### config.mk
export PLATFORM = asap7
export DESIGN_NAME = instr_mem_loader
export DESIGN_NICKNAME = d
export VERILOG_FILES = /design/src/rtl/instr_mem_loader.sv
export SDC_FILE = /design/constraint.sdc
export NUM_CORES = 1
export LEC_CHECK = 0
export ABC_AREA = 1
export BUFFER_PORTS_ARGS = -buffer_cell BUFx2_ASAP7_75t_R
export CAP_MARGIN = 20
export CORE_MARGIN = 0.75
export CORE_UTILIZATION = 30
export CORNER = WC
export CTS_CLUSTER_SIZE = 25
export DETAILED_ROUTE_END_ITERATION = 10
export SETUP_SLACK_MARGIN = 15.0
export SYNTH_ARGS = -nofsm -noshare
export SYNTH_HDL_FRONTEND = slang
export SYNTH_SLANG_ARGS = --single-unit
### constraint.sdc
# times in ps, capacitances in fF
create_clock -name clk -period 578 [get_ports clk]
set_input_delay 28.9 -clock clk [delete_from_list [all_inputs] [get_ports clk]]
set_output_delay 28.9 -clock clk [all_outputs]
set_load 2 [all_outputs]
### src/rtl/instr_mem_loader.sv
// Program-image loader: frames a host byte stream, assembles big-endian words,
// writes them to instruction memory and releases the core once the XOR checksum matches.
module instr_mem_loader #(
    parameter int unsigned ADDR_W    = 8,
    parameter logic [7:0]  SYNC_BYTE = 8'hA5
) (
    input  logic              clk,
    input  logic              rst_n,
    input  logic [7:0]        in_data,
    input  logic              in_valid,
    output logic              in_ready,
    output logic              mem_we,
    output logic [ADDR_W-1:0] mem_addr,
    output logic [31:0]       mem_wdata,
    output logic              cpu_hold,
    output logic              load_done,
    output logic              load_err
);

    // state  | meaning
    // IDLE   | waiting for SYNC_BYTE after reset
    // CNT_HI | expecting word-count high byte
    // CNT_LO | expecting word-count low byte, size check
    // DATA   | assembling and writing data words
    // CHECK  | expecting checksum byte
    // DONE   | image good, core released; SYNC restarts
    // ERR    | framing/size/checksum error; SYNC restarts
    localparam logic [2:0] ST_IDLE   = 3'd0;
    localparam logic [2:0] ST_CNT_HI = 3'd1;
    localparam logic [2:0] ST_CNT_LO = 3'd2;
    localparam logic [2:0] ST_DATA   = 3'd3;
    localparam logic [2:0] ST_CHECK  = 3'd4;
    localparam logic [2:0] ST_DONE   = 3'd5;
    localparam logic [2:0] ST_ERR    = 3'd6;

    localparam logic [16:0] MAX_WORDS = 17'(1) << ADDR_W;

    logic [2:0]        r_state;
    logic [7:0]        r_cnt_hi;
    logic [15:0]       r_words_left;
    logic [1:0]        r_byte_idx;
    logic [23:0]       r_asm;
    logic [7:0]        r_xor;
    logic              r_mem_we;
    logic [ADDR_W-1:0] r_mem_addr;
    logic [31:0]       r_mem_wdata;

    logic              w_accept;
    logic              w_is_sync;
    logic [15:0]       w_count;

    assign in_ready  = 1'b1;
    assign w_accept  = in_valid && in_ready;
    assign w_is_sync = (in_data == SYNC_BYTE);
    assign w_count   = {r_cnt_hi, in_data};

    assign mem_we    = r_mem_we;
    assign mem_addr  = r_mem_addr;
    assign mem_wdata = r_mem_wdata;
    assign cpu_hold  = (r_state != ST_DONE);
    assign load_done = (r_state == ST_DONE);
    assign load_err  = (r_state == ST_ERR);

    always_ff @(posedge clk) begin
        if (!rst_n) begin
            r_state      <= ST_IDLE;
            r_cnt_hi     <= 8'd0;
            r_words_left <= 16'd0;
            r_byte_idx   <= 2'd0;
            r_asm        <= 24'd0;
            r_xor        <= 8'd0;
            r_mem_we     <= 1'b0;
            r_mem_addr   <= '0;
            r_mem_wdata  <= 32'd0;
        end else begin
            r_mem_we <= 1'b0;
            // Advance only after a non-final word; the last address is held so a full memory never wraps.
            if (r_mem_we && (r_state == ST_DATA)) begin
                r_mem_addr <= r_mem_addr + 1'b1;
            end

            if (w_accept) begin
                case (r_state)
                    ST_IDLE: begin
                        if (w_is_sync) begin
                            r_state <= ST_CNT_HI;
                        end
                    end
                    ST_CNT_HI: begin
                        r_cnt_hi <= in_data;
                        r_state  <= ST_CNT_LO;
                    end
                    ST_CNT_LO: begin
                        r_words_left <= w_count;
                        r_mem_addr   <= '0;
                        r_byte_idx   <= 2'd0;
                        r_xor        <= 8'd0;
                        if ({1'b0, w_count} > MAX_WORDS) begin
                            r_state <= ST_ERR;
                        end else if (w_count == 16'd0) begin
                            r_state <= ST_CHECK;
                        end else begin
                            r_state <= ST_DATA;
                        end
                    end
                    ST_DATA: begin
                        // Only three bytes need holding; the fourth comes straight off the bus.
                        r_asm      <= {r_asm[15:0], in_data};
                        r_xor      <= r_xor ^ in_data;
                        r_byte_idx <= r_byte_idx + 2'd1;
                        if (r_byte_idx == 2'd3) begin
                            r_mem_we     <= 1'b1;
                            r_mem_wdata  <= {r_asm, in_data};
                            r_words_left <= r_words_left - 16'd1;
                            if (r_words_left == 16'd1) begin
                                r_state <= ST_CHECK;
                            end
                        end
                    end
                    ST_CHECK: begin
                        r_state <= (in_data == r_xor) ? ST_DONE : ST_ERR;
                    end
                    ST_DONE, ST_ERR: begin
                        if (w_is_sync) begin
                            r_state <= ST_CNT_HI;
                        end
                    end
                    default: begin
                        r_state <= ST_IDLE;
                    end
                endcase
            end
        end
    end

endmodule

==> results of run 1 <==
Yosys cell counts (all sizes together) (5+ instances only):
master / n
INV: 89
NAND2: 63
DFFHQN: 102
OA21: 18
BUF: 38
AO21: 72
AOI21: 62
AND3: 16
OAI21: 25
XOR2: 11
OA211: 9
AND2: 23
OAI22: 11
AND4: 5
OR3: 6
NOR2: 43
report_power, final:
group | switching, mW | internal [mW] | leakage [nW]
logic | 0.0251 | 0.0161 | 830
clock network | 0.0587 | 0.0357 | 29.8
registers | 0.00294 | 0.167 | 256
total | 0.0867 | 0.219 | 1120
metrics by stage:
| step | util, % | area [um^2] | worst slack [ps] |
|---|---|---|---|
| 2_1_floorplan | - | 75.0 | 158 |
| 6_report | 33.6 | 83.0 | 87.9 |
| 3_5_place_dp | 32.4 | 79.9 | 94.9 |
| 4_1_cts | 33.5 | 82.8 | 86.6 |
| 3_3_place_gp | 32.4 | 79.9 | 101 |
| 5_1_grt | 33.6 | 83.0 | 65.4 |
kinds of logic (layout without fill, tap and decap cells):
kind of cell    Yosys count  count (layout)
simple gates            161             161
compound gates          200             200
flops                   102             102
xor+xnor                 11              11
buf+inv                 127             185
other cells               1               1
worst paths after layout:
| kind | slack [ps] | from | endpoint |
|---|---|---|---|
| setup reg to reg | 88 | r_state[2] | mem_wdata[1] |
| hold reg to reg | 69 | r_asm[19] | mem_wdata[27] |
| setup / recovery | 88 | r_state[2] | mem_wdata[1] |
| hold / removal | 6 | in_valid | mem_addr[7] |
sequential cells by signal (all words and copies together), names as in the netlist:
| signal | count |
|---|---|
| r_byte_idx | 2 |
| mem_wdata | 32 |
| r_state | 3 |
| r_cnt_hi | 8 |
| r_xor | 8 |
| r_words_left | 16 |
| mem_addr | 8 |
| r_asm | 24 |
| mem_we | 1 |
per-layer routing:
| layer | up-vias | share of wire (%) | wire (um) | GRT usage [%] |
|---|---|---|---|---|
| M7 | - | 0 | 0 | 0 |
| M6 | 0 | 0 | 0 | 0 |
| M5 | 0 | 1.6 | 23 | 1.07 |
| M4 | 39 | 5.6 | 79 | 1.61 |
| M3 | 179 | 45 | 634 | 10.3 |
| M2 | 2732 | 48 | 683 | 15.8 |
| M1 | 2045 | - | - | - |
layout make-up:
class | instances | area share (%)
Clock buffer | 12 | 1.58
Clock inverter | 4 | 0.791
Inverter | 89 | 4.90
Multi-Input combinational cell | 372 | 45.6
Sequential cell | 102 | 35.8
Tap cell | 116 | 4.08
Tie cell | 1 | 0.0527
Timing Repair Buffer | 80 | 7.13
critical path: stages (launching register included):
cell	delay, ps
DFFHQNx1	126
AND3x4	85
NAND2x1	42
NOR2x1	31
BUFx5	74
NAND2x1	33
INVx1	35
AO21x1	37
==> out/summary.txt, run 1 <==
Register area share after synthesis: 39.7%
# setup viols final: 0
Final Wtd Congestion: 0.540
Tightest Pin Transition: 175 ps
DR WL/cell: 1.83 um
Nets: 666
CP Capture Type: flop
Most frequent cells in the layout: DFFHQNx1, INVx1, BUFx2
Share of the synthesized area in the top cell type: 39.7%
Unrepaired setup endpoints after global routing: no
Drt initial violations: 101
Mapped Nets: 613
Crit Path Class: flop to flop
Die ar.: 300 um^2
Reg2Reg Depth: 7
Multi-input logic area: 37.8 um^2
Vias in the first global route: 4537
Clock Latency Late Sink: 98 ps
Simple-gate share of the synthesized area: 19.7%
Post-synth top area cell: DFFHQNx1
Maximum VDD drop: 1.27 mV
Syn. warnings: 1
WP data required: 655 ps
Pins Over Slew Limit: 0
Max cap viols: 0
Starting density of the core: 30.4%
Xor-xnor portion of the synthesized cell area: 2.35%
Clk_skew: 7.04 ps
Fillcell total: 1153
Slew HR: 45.2%
CTS tree: done
Total iterations of the first detailed-routing run: 3
Area Growth Syn to Fin: 10.7%
Crit path max fanout: 30
Status: completed
Max clock buf depth: 2
CORE AREA: 247 um^2
Synth area leaders: DFFHQNx1, AOI21x1, AO21x1
H-tree depth: 3
Vert. Die Dim: 17.3 um
Final HPWL DP: 1020 um
Clk root buf: BUFx4
Crit path DAT: 567 ps
First-pass GRT wire length: 2300 um
Pwr Total: 307 uW
DR vias: 4995
PwrDens: 3700 nW/um^2
Pleak: 1120 nW
I/O Pins: 56
DRT antenna net count: 0
Most common cell after layout, fill and taps aside: DFFHQNx1
Num CTS Buffers: 9
Final hold slack: 6.32 ps
Fmax: 2040 MHz
Main synth FF type: DFFHQNx1
Combinational family with the most area after synthesis: compound AO/OA/AOI/OAI gates
Die W: 17.3 um
ANT cells: 0
Startpoint types: flop
GRT Residual Overflow: 0
Final Hold Fails: 0
Adder-Cell Fraction of Synth Area: 0%
Fin cells: 776
Mapped Area: 75.0 um^2
Compound-Gate Fraction of Synth Area: 28.5%
Placed insts: 745
Largest net degree at the start of global routing: 49
Port bufs: 54
CTS sink cnt: 102
Routed wire length: 1420 um
Residual DRC: 0
Post-CTS Setup Inserts: 0
Hold path depth: 5
Register area: 29.7 um^2
Row cnt: 58
Post-CTS resize count: 0
Syn Inst Count: 602
Ratio of cells with drive above 1 in the final layout: 25.6%
Total track usage: 5.87%
Ys async rst share: 0%
Setup TNS: 0 ps
CTS clk-pin slew, worst paths: 48 ps
Tmin final: 490 ps
# hold bufs at CTS: 13
Netlist cell types: 32
Tcrit/Tclk final: 84.8%
Synthesized area per cell: 0.125 um^2
Vias per inst: 6.44
Min-Delay Path Class: input port to flop
Yosys reg bits: 102
No activity file was read; power rests on OpenSTA's default activity.
==> run 2: changes to the inputs <==
==> constraint.sdc (replaced) <==
# times in ps, capacitances in fF
create_clock -name clk -period 430 [get_ports clk]
set_input_delay 21.5 -clock clk [delete_from_list [all_inputs] [get_ports clk]]
set_output_delay 21.5 -clock clk [all_outputs]
set_load 2 [all_outputs]
==> run 2 against run 1 <==
  * Via count up 2.1%
  * Die area unchanged
  * Non-clock buffer count up 36
  * Sequential power up 34%
  * First-iteration DRC count up 18%
  * Register-to-register slack worse by 59 ps
  * Design area up 4.3%
  * Critical path depth up 1
  * Wire length up 1.8%
  * Fmax up 22%
  * Largest power group unchanged
==> out/summary.txt, run 2 (same netlist as run 1, synthesis figures left out) <==
Num CTS Buffers: 9 (unchanged)
DRT antenna net count: 0 (unchanged)
# setup viols final: 0 (unchanged)
Status: completed (unchanged)
Internal Power: 294 uW (was 219 uW)
Max reg flops: 32 (unchanged)
Clk root buf: BUFx4 (unchanged)
Multi-input logic area: 38.0 um^2 (was 37.8 um^2)
Fmax: 2490 MHz (was 2040 MHz)
Startpoint types: flop (unchanged)
Max cap viols: 0 (unchanged)
Total track usage: 5.98% (was 5.87%)
Vias in the first global route: 4756 (was 4537)
First-pass GRT wire length: 2350 um (was 2300 um)
Drt initial violations: 119 (was 101)
Sw frac: 28.8% (was 28.3%)
Total iterations of the first detailed-routing run: 3 (unchanged)
Port bufs: 54 (unchanged)
CORE AREA: 247 um^2 (unchanged)
Final Hold Fails: 0 (unchanged)
Ratio of cells with drive above 1 in the final layout: 30.0% (was 25.6%)
Die ar.: 300 um^2 (unchanged)
M3 Wirelength: 673 um (was 634 um)
Pins Over Slew Limit: 0 (unchanged)
Comb power frac: 14.6% (was 13.7%)
Tcrit/Tclk final: 93.3% (was 84.8%)
Setup TNS: 0 ps (unchanged)
Pwr Total: 415 uW (was 307 uW)
CTS sink cnt: 102 (unchanged)
Crit Path Class: flop to flop (unchanged)
Vias per inst: 6.28 (was 6.44)
Most common cell after layout, fill and taps aside: BUFx2 (was DFFHQNx1)
Clk_skew: 7.59 ps (was 7.04 ps)
Row cnt: 58 (unchanged)
Tmin final: 401 ps (was 490 ps)
Routed wire length: 1450 um (was 1420 um)
ANT cells: 0 (unchanged)
Die W: 17.3 um (unchanged)
Crit path max fanout: 18 (was 30)
Final Wtd Congestion: 0.537 (was 0.540)
Final HPWL DP: 1040 um (was 1020 um)
Residual DRC: 0 (unchanged)
CTS tree: done (unchanged)
GRT Residual Overflow: 0 (unchanged)
Max clock buf depth: 2 (unchanged)
Net Switching: 119 uW (was 86.7 uW)
DR WL/cell: 1.78 um (was 1.83 um)
Clock Latency Late Sink: 100 ps (was 98 ps)
Vert. Die Dim: 17.3 um (unchanged)
Sequential Power Share: 55.1% (was 55.5%)
Starting density of the core: 30.4% (unchanged)
Tightest Pin Transition: 186 ps (was 175 ps)
M4 wire length: 106 um (was 79 um)
DR vias: 5099 (was 4995)
Crit path DAT: 477 ps (was 567 ps)
Maximum VDD drop: 2.08 mV (was 1.27 mV)
Fillcell total: 1191 (was 1153)
Register area: 29.7 um^2 (unchanged)
Most frequent cells in the layout: BUFx2, DFFHQNx1, INVx1 (was DFFHQNx1, INVx1, BUFx2)
Wl on M2: 644 um (was 683 um)
H-tree depth: 3 (unchanged)
WP data required: 505 ps (was 655 ps)
Largest net degree at the start of global routing: 43 (was 49)
CTS clk-pin slew, worst paths: 47 ps (was 48 ps)
I/O Pins: 56 (unchanged)
Area Growth Syn to Fin: 15.4% (was 10.7%)
Slew HR: 42.0% (was 45.2%)
PwrDens: 4790 nW/um^2 (was 3700 nW/um^2)
Unrepaired setup endpoints after global routing: no (unchanged)
CP Capture Type: flop (unchanged)
Pleak: 1190 nW (was 1120 nW)
Min-Delay Path Class: input port to flop (unchanged)
Clock share of power: 30.3% (was 30.8%)
Nets: 702 (was 666)
==> run 2: worst max-delay path, stage by stage, from the launching register on <==
cell and delay (ps):
DFFHQNx1 99, INVx3 27, AND3x4 49, NAND2x1 24, NOR2x1 39, INVx3 30
BUFx6f 41, AO21x1 41, AOI21x1 21
==> run 2: timing repair <==
| action | in CTS | in global routing |
|---|---|---|
| pin swaps | 0 | 1 |
| hold endpoints to repair | 28 | 5 |
| endpoints found under the setup margin | 5 | 37 |
| setup buffers | 0 | 5 |
| resized for setup | 3 | 4 |
| hold buffers | 21 | 5 |
==> run 2: stage by stage <==
step	instances	util [%]	worst slack, ps	cell area (um^2)	hold WS (ps)
4_1_cts	802	34.7	19.2	85.7	0.272
2_1_floorplan	602	-	14.8	75.0	32.8
5_1_grt	812	35.0	16.6	86.5	7.95
6_report	812	35.0	28.7	86.5	11.9
3_3_place_gp	765	33.1	7.25	81.7	74.2
3_5_place_dp	765	33.1	1.04	81.7	74.1
==> run 2: power by group through the flow <==
stage | Sequential [mW] | Combinational (mW) | Clock (mW)
after detailed placement | 0.238 | 0.0572 | 0
final | 0.228 | 0.0606 | 0.126
after global routing | 0.229 | 0.0638 | 0.135
after global placement | 0.238 | 0.0572 | 0
after floorplan | 0.238 | 0.0483 | 0
after CTS | 0.228 | 0.0599 | 0.129
==> run 2: area by class of cell <==
cell class / count / area share, %
Sequential cell: 102 / 34.4
Tie cell: 1 / 0.0506
Inverter: 89 / 4.75
Timing Repair Buffer: 116 / 10.3
Multi-Input combinational cell: 372 / 43.9
Clock inverter: 6 / 1.43
Clock buffer: 10 / 1.30
Tap cell: 116 / 3.91
==> run 2: layer usage <==
layer | global-route usage, % | vias up | share of wire [%]
M7 | 0 | - | 0
M6 | 0 | 0 | 0
M5 | 0.958 | 0 | 1.5
M4 | 2.23 | 33 | 7.3
M3 | 11.1 | 177 | 47
M2 | 15.0 | 2772 | 45
M1 | - | 2117 | -
==> run 2: worst paths after layout <==
| kind | start | slack (ps) | to | cells past startpoint |
|---|---|---|---|---|
| max | r_state[1] | 29 | mem_wdata[13] | 8 |
| min reg2reg | r_asm[23] | 70 | mem_wdata[31] | 1 |
| max reg2reg | r_state[1] | 29 | mem_wdata[13] | 8 |
| min | in_data[5] | 12 | r_cnt_hi[5] | 3 |
==> run 3: changes to the inputs <==
--- a/config.mk
+++ b/config.mk
@@ -8,9 +8,9 @@
 export ABC_AREA = 1
 export BUFFER_PORTS_ARGS = -buffer_cell BUFx2_ASAP7_75t_R
 export CAP_MARGIN = 20
-export CORE_MARGIN = 0.75
 export CORE_UTILIZATION = 30
 export CORNER = WC
+export CTS_CLUSTER_DIAMETER = 20
 export CTS_CLUSTER_SIZE = 25
 export DETAILED_ROUTE_END_ITERATION = 10
 export SETUP_SLACK_MARGIN = 15.0
==> run 3 against run 2 <==
  * Sequential share of layout area is essentially flat
  * Sequential power is essentially flat
  * Non-clock buffer count grew 3
  * Global-route usage is 0.39 points lower
  * Critical path depth is the same
  * Final cell count is 0.25% higher
  * Clock power is 5% lower
  * Flip-flop and latch count unchanged
  * Setup slack lost 3.1 ps
  * Design area barely moved
  * Critical endpoint is now mem_wdata[9]
  * Largest cell class unchanged
==> out/summary.txt, run 3 (same netlist as run 1, synthesis figures left out) <==
CTS clk-pin slew, worst paths: 45 ps (was 47 ps)
Drt initial violations: 112 (was 119)
Most frequent cells in the layout: BUFx2, DFFHQNx1, INVx1 (unchanged)
Total track usage: 5.59% (was 5.98%)
Residual DRC: 0 (unchanged)
Setup TNS: 0 ps (unchanged)
HP Start: rst_n (was in_data[5])
Slowest CP cell: DFFHQNx1 (unchanged)
Vias per inst: 6.29 (was 6.28)
Area post-placement: 81.9 um^2 (was 81.7 um^2)
Finished Cell Area: 86.5 um^2 (about the same)
Min-Delay Path Class: input port to flop (unchanged)
Clk root buf: BUFx4 (unchanged)
Busiest layer in global routing: M2 (unchanged)
Crit path max fanout: 7 (was 18)
CTS tree: done (unchanged)
Maximum VDD drop: 1.88 mV (was 2.08 mV)
Tightest Pin Transition: 180 ps (was 186 ps)
CTS sink cnt: 102 (unchanged)
Most common cell after layout, fill and taps aside: BUFx2 (unchanged)
Reg2reg setup slack: 26 ps (was 29 ps)
Hold path endpoint: r_state[2] (was r_cnt_hi[5])
Comb power frac: 14.9% (was 14.6%)
GR Util M2: 14.3% (was 15.0%)
Status: completed (unchanged)
Sequential Power Share: 55.8% (was 55.1%)
Clock share of power: 29.3% (was 30.3%)
WP data required: 507 ps (was 505 ps)
Max clock buf depth: 2 (unchanged)
Num CTS Buffers: 9 (unchanged)
Fillcell total: 1225 (was 1191)
Fmax: 2470 MHz (was 2490 MHz)
Post-layout util: 35.0% (about the same)
Max reg flops: 32 (unchanged)
Crit Path Class: flop to flop (unchanged)
Area Growth Syn to Fin: 15.4% (about the same)
Hold path depth: 4 (was 3)
Crit path DAT: 481 ps (was 477 ps)
Total iterations of the first detailed-routing run: 4 (was 3)
Reg2Reg Depth: 8 (unchanged)
Pins Over Slew Limit: 0 (unchanged)
Top delay family on crit path: buffers and inverters (was simple AND/OR/NAND/NOR gates)
CP peak stage delay: 98 ps (was 99 ps)
Final HPWL DP: 1050 um (was 1040 um)
I/O Pins: 56 (unchanged)
Clock Latency Late Sink: 101 ps (was 100 ps)
Global-route M4 utilization: 1.76% (was 2.23%)
Die W: 17.8 um (was 17.3 um)
Nets: 705 (was 702)
CP Cell Sequence: INVx3, AND3x4, NAND2x1, NOR2x1, INVx2, BUFx2, AO21x1, AOI21x1 (was INVx3, AND3x4, NAND2x1, NOR2x1, INVx3, BUFx6f, AO21x1, AOI21x1)
Net Switching: 121 uW (was 119 uW)
Final Hold Fails: 0 (unchanged)
Largest net degree at the start of global routing: 30 (was 43)
Startpoint types: flop (unchanged)
Internal Power: 287 uW (was 294 uW)
Max cap viols: 0 (unchanged)
Routed wire length: 1450 um (unchanged)
Row cnt: 58 (unchanged)
Tmin final: 404 ps (was 401 ps)
First-pass GRT wire length: 2320 um (was 2350 um)
Pleak: 1200 nW (was 1190 nW)
Clk_skew: 8.56 ps (was 7.59 ps)
Slew HR: 43.8% (was 42.0%)
Tcrit/Tclk final: 94.0% (was 93.3%)
# setup viols final: 0 (unchanged)
CP Capture Type: flop (unchanged)
DR vias: 5120 (was 5099)
H-tree depth: 3 (unchanged)
Ratio of cells with drive above 1 in the final layout: 30.2% (was 30.0%)
WP buf/inv: 3 (unchanged)
Final Wtd Congestion: 0.532 (was 0.537)
Vias in the first global route: 4742 (was 4756)
GRT Residual Overflow: 0 (unchanged)
ANT cells: 0 (unchanged)
Die ar.: 317 um^2 (was 300 um^2)
Vert. Die Dim: 17.8 um (was 17.3 um)
Port bufs: 54 (unchanged)
Worst r2r src: r_state[1] (unchanged)
DRT antenna net count: 0 (unchanged)
CORE AREA: 247 um^2 (unchanged)
Global Route M3 Usage: 10.3% (was 11.1%)
R2R Path End: mem_wdata[9] (was mem_wdata[13])
PwrDens: 4730 nW/um^2 (was 4790 nW/um^2)
DR WL/cell: 1.78 um (about the same)
Starting density of the core: 30.4% (unchanged)
Sw frac: 29.5% (was 28.8%)
Unrepaired setup endpoints after global routing: yes (was no)
-- run 3: per-layer routing --
| layer | wire (um) | share of wire, % |
|---|---|---|
| M5 | 20 | 1.4 |
| M2 | 683 | 47 |
| M3 | 669 | 46 |
| M6 | 0 | 0 |
| M4 | 73 | 5.0 |
| M7 | 0 | 0 |
-- run 3: how the worst max path moves through the flow --
stage	end	slack (ps)	depth (start not counted)	from
floorplan	r_words_left[10]	15	9	r_state[1]
global route	mem_wdata[30]	11	8	r_state[1]
global placement	mem_addr[5]	0.2	8	r_state[1]
CTS	mem_addr[5]	15	8	r_state[1]
detailed placement	mem_addr[5]	-3	8	r_state[1]
finish	mem_wdata[9]	26	8	r_state[1]
-- run 3: worst reg2reg max path, stage by stage, from the launching register on --
cell      delay [ps]
DFFHQNx1          98
INVx3             27
AND3x4            49
NAND2x1           22
NOR2x1            39
INVx2             40
BUFx2             50
AO21x1            39
AOI21x1           19
-- run 3: stage by stage --
step / power (mW) / hold WS (ps) / std cells / setup WS [ps]
2_1_floorplan: 0.287 / 32.8 / 602 / 14.8
3_3_place_gp: 0.296 / 76.4 / 768 / 0.216
3_5_place_dp: 0.295 / 76.4 / 768 / -2.73
4_1_cts: 0.410 / 0.751 / 802 / 15.5
5_1_grt: 0.422 / 1.13 / 814 / 10.5
6_report: 0.409 / 4.35 / 814 / 25.6
-- run 3: what timing repair did --
| item | in CTS | in global routing |
|---|---|---|
| endpoints found under the setup margin | 8 | 12 |
| pin swaps | 0 | 1 |
| hold buffers | 19 | 5 |
| resized for setup | 3 | 3 |
| hold endpoints to repair | 32 | 5 |
| setup buffers | 0 | 7 |
-- run 3: power groups by stage --
| stage | clock (mW) | sequential (mW) | combinational (mW) |
|---|---|---|---|
| after floorplan | 0 | 0.238 | 0.0483 |
| final | 0.120 | 0.228 | 0.0608 |
| after CTS | 0.122 | 0.229 | 0.0596 |
| after global routing | 0.129 | 0.229 | 0.0643 |
| after detailed placement | 0 | 0.238 | 0.0569 |
| after global placement | 0 | 0.238 | 0.0572 |
-- run 3: layout make-up --
class | instances | area [um^2] | share of cell area (%)
Sequential cell | 102 | 29.7 | 34.4
Clock inverter | 6 | 1.22 | 1.42
Tap cell | 116 | 3.38 | 3.91
Clock buffer | 9 | 0.919 | 1.06
Inverter | 89 | 4.08 | 4.72
Tie cell | 1 | 0.0437 | 0.0505
Multi-Input combinational cell | 372 | 38.0 | 43.9
Timing Repair Buffer | 119 | 9.16 | 10.6
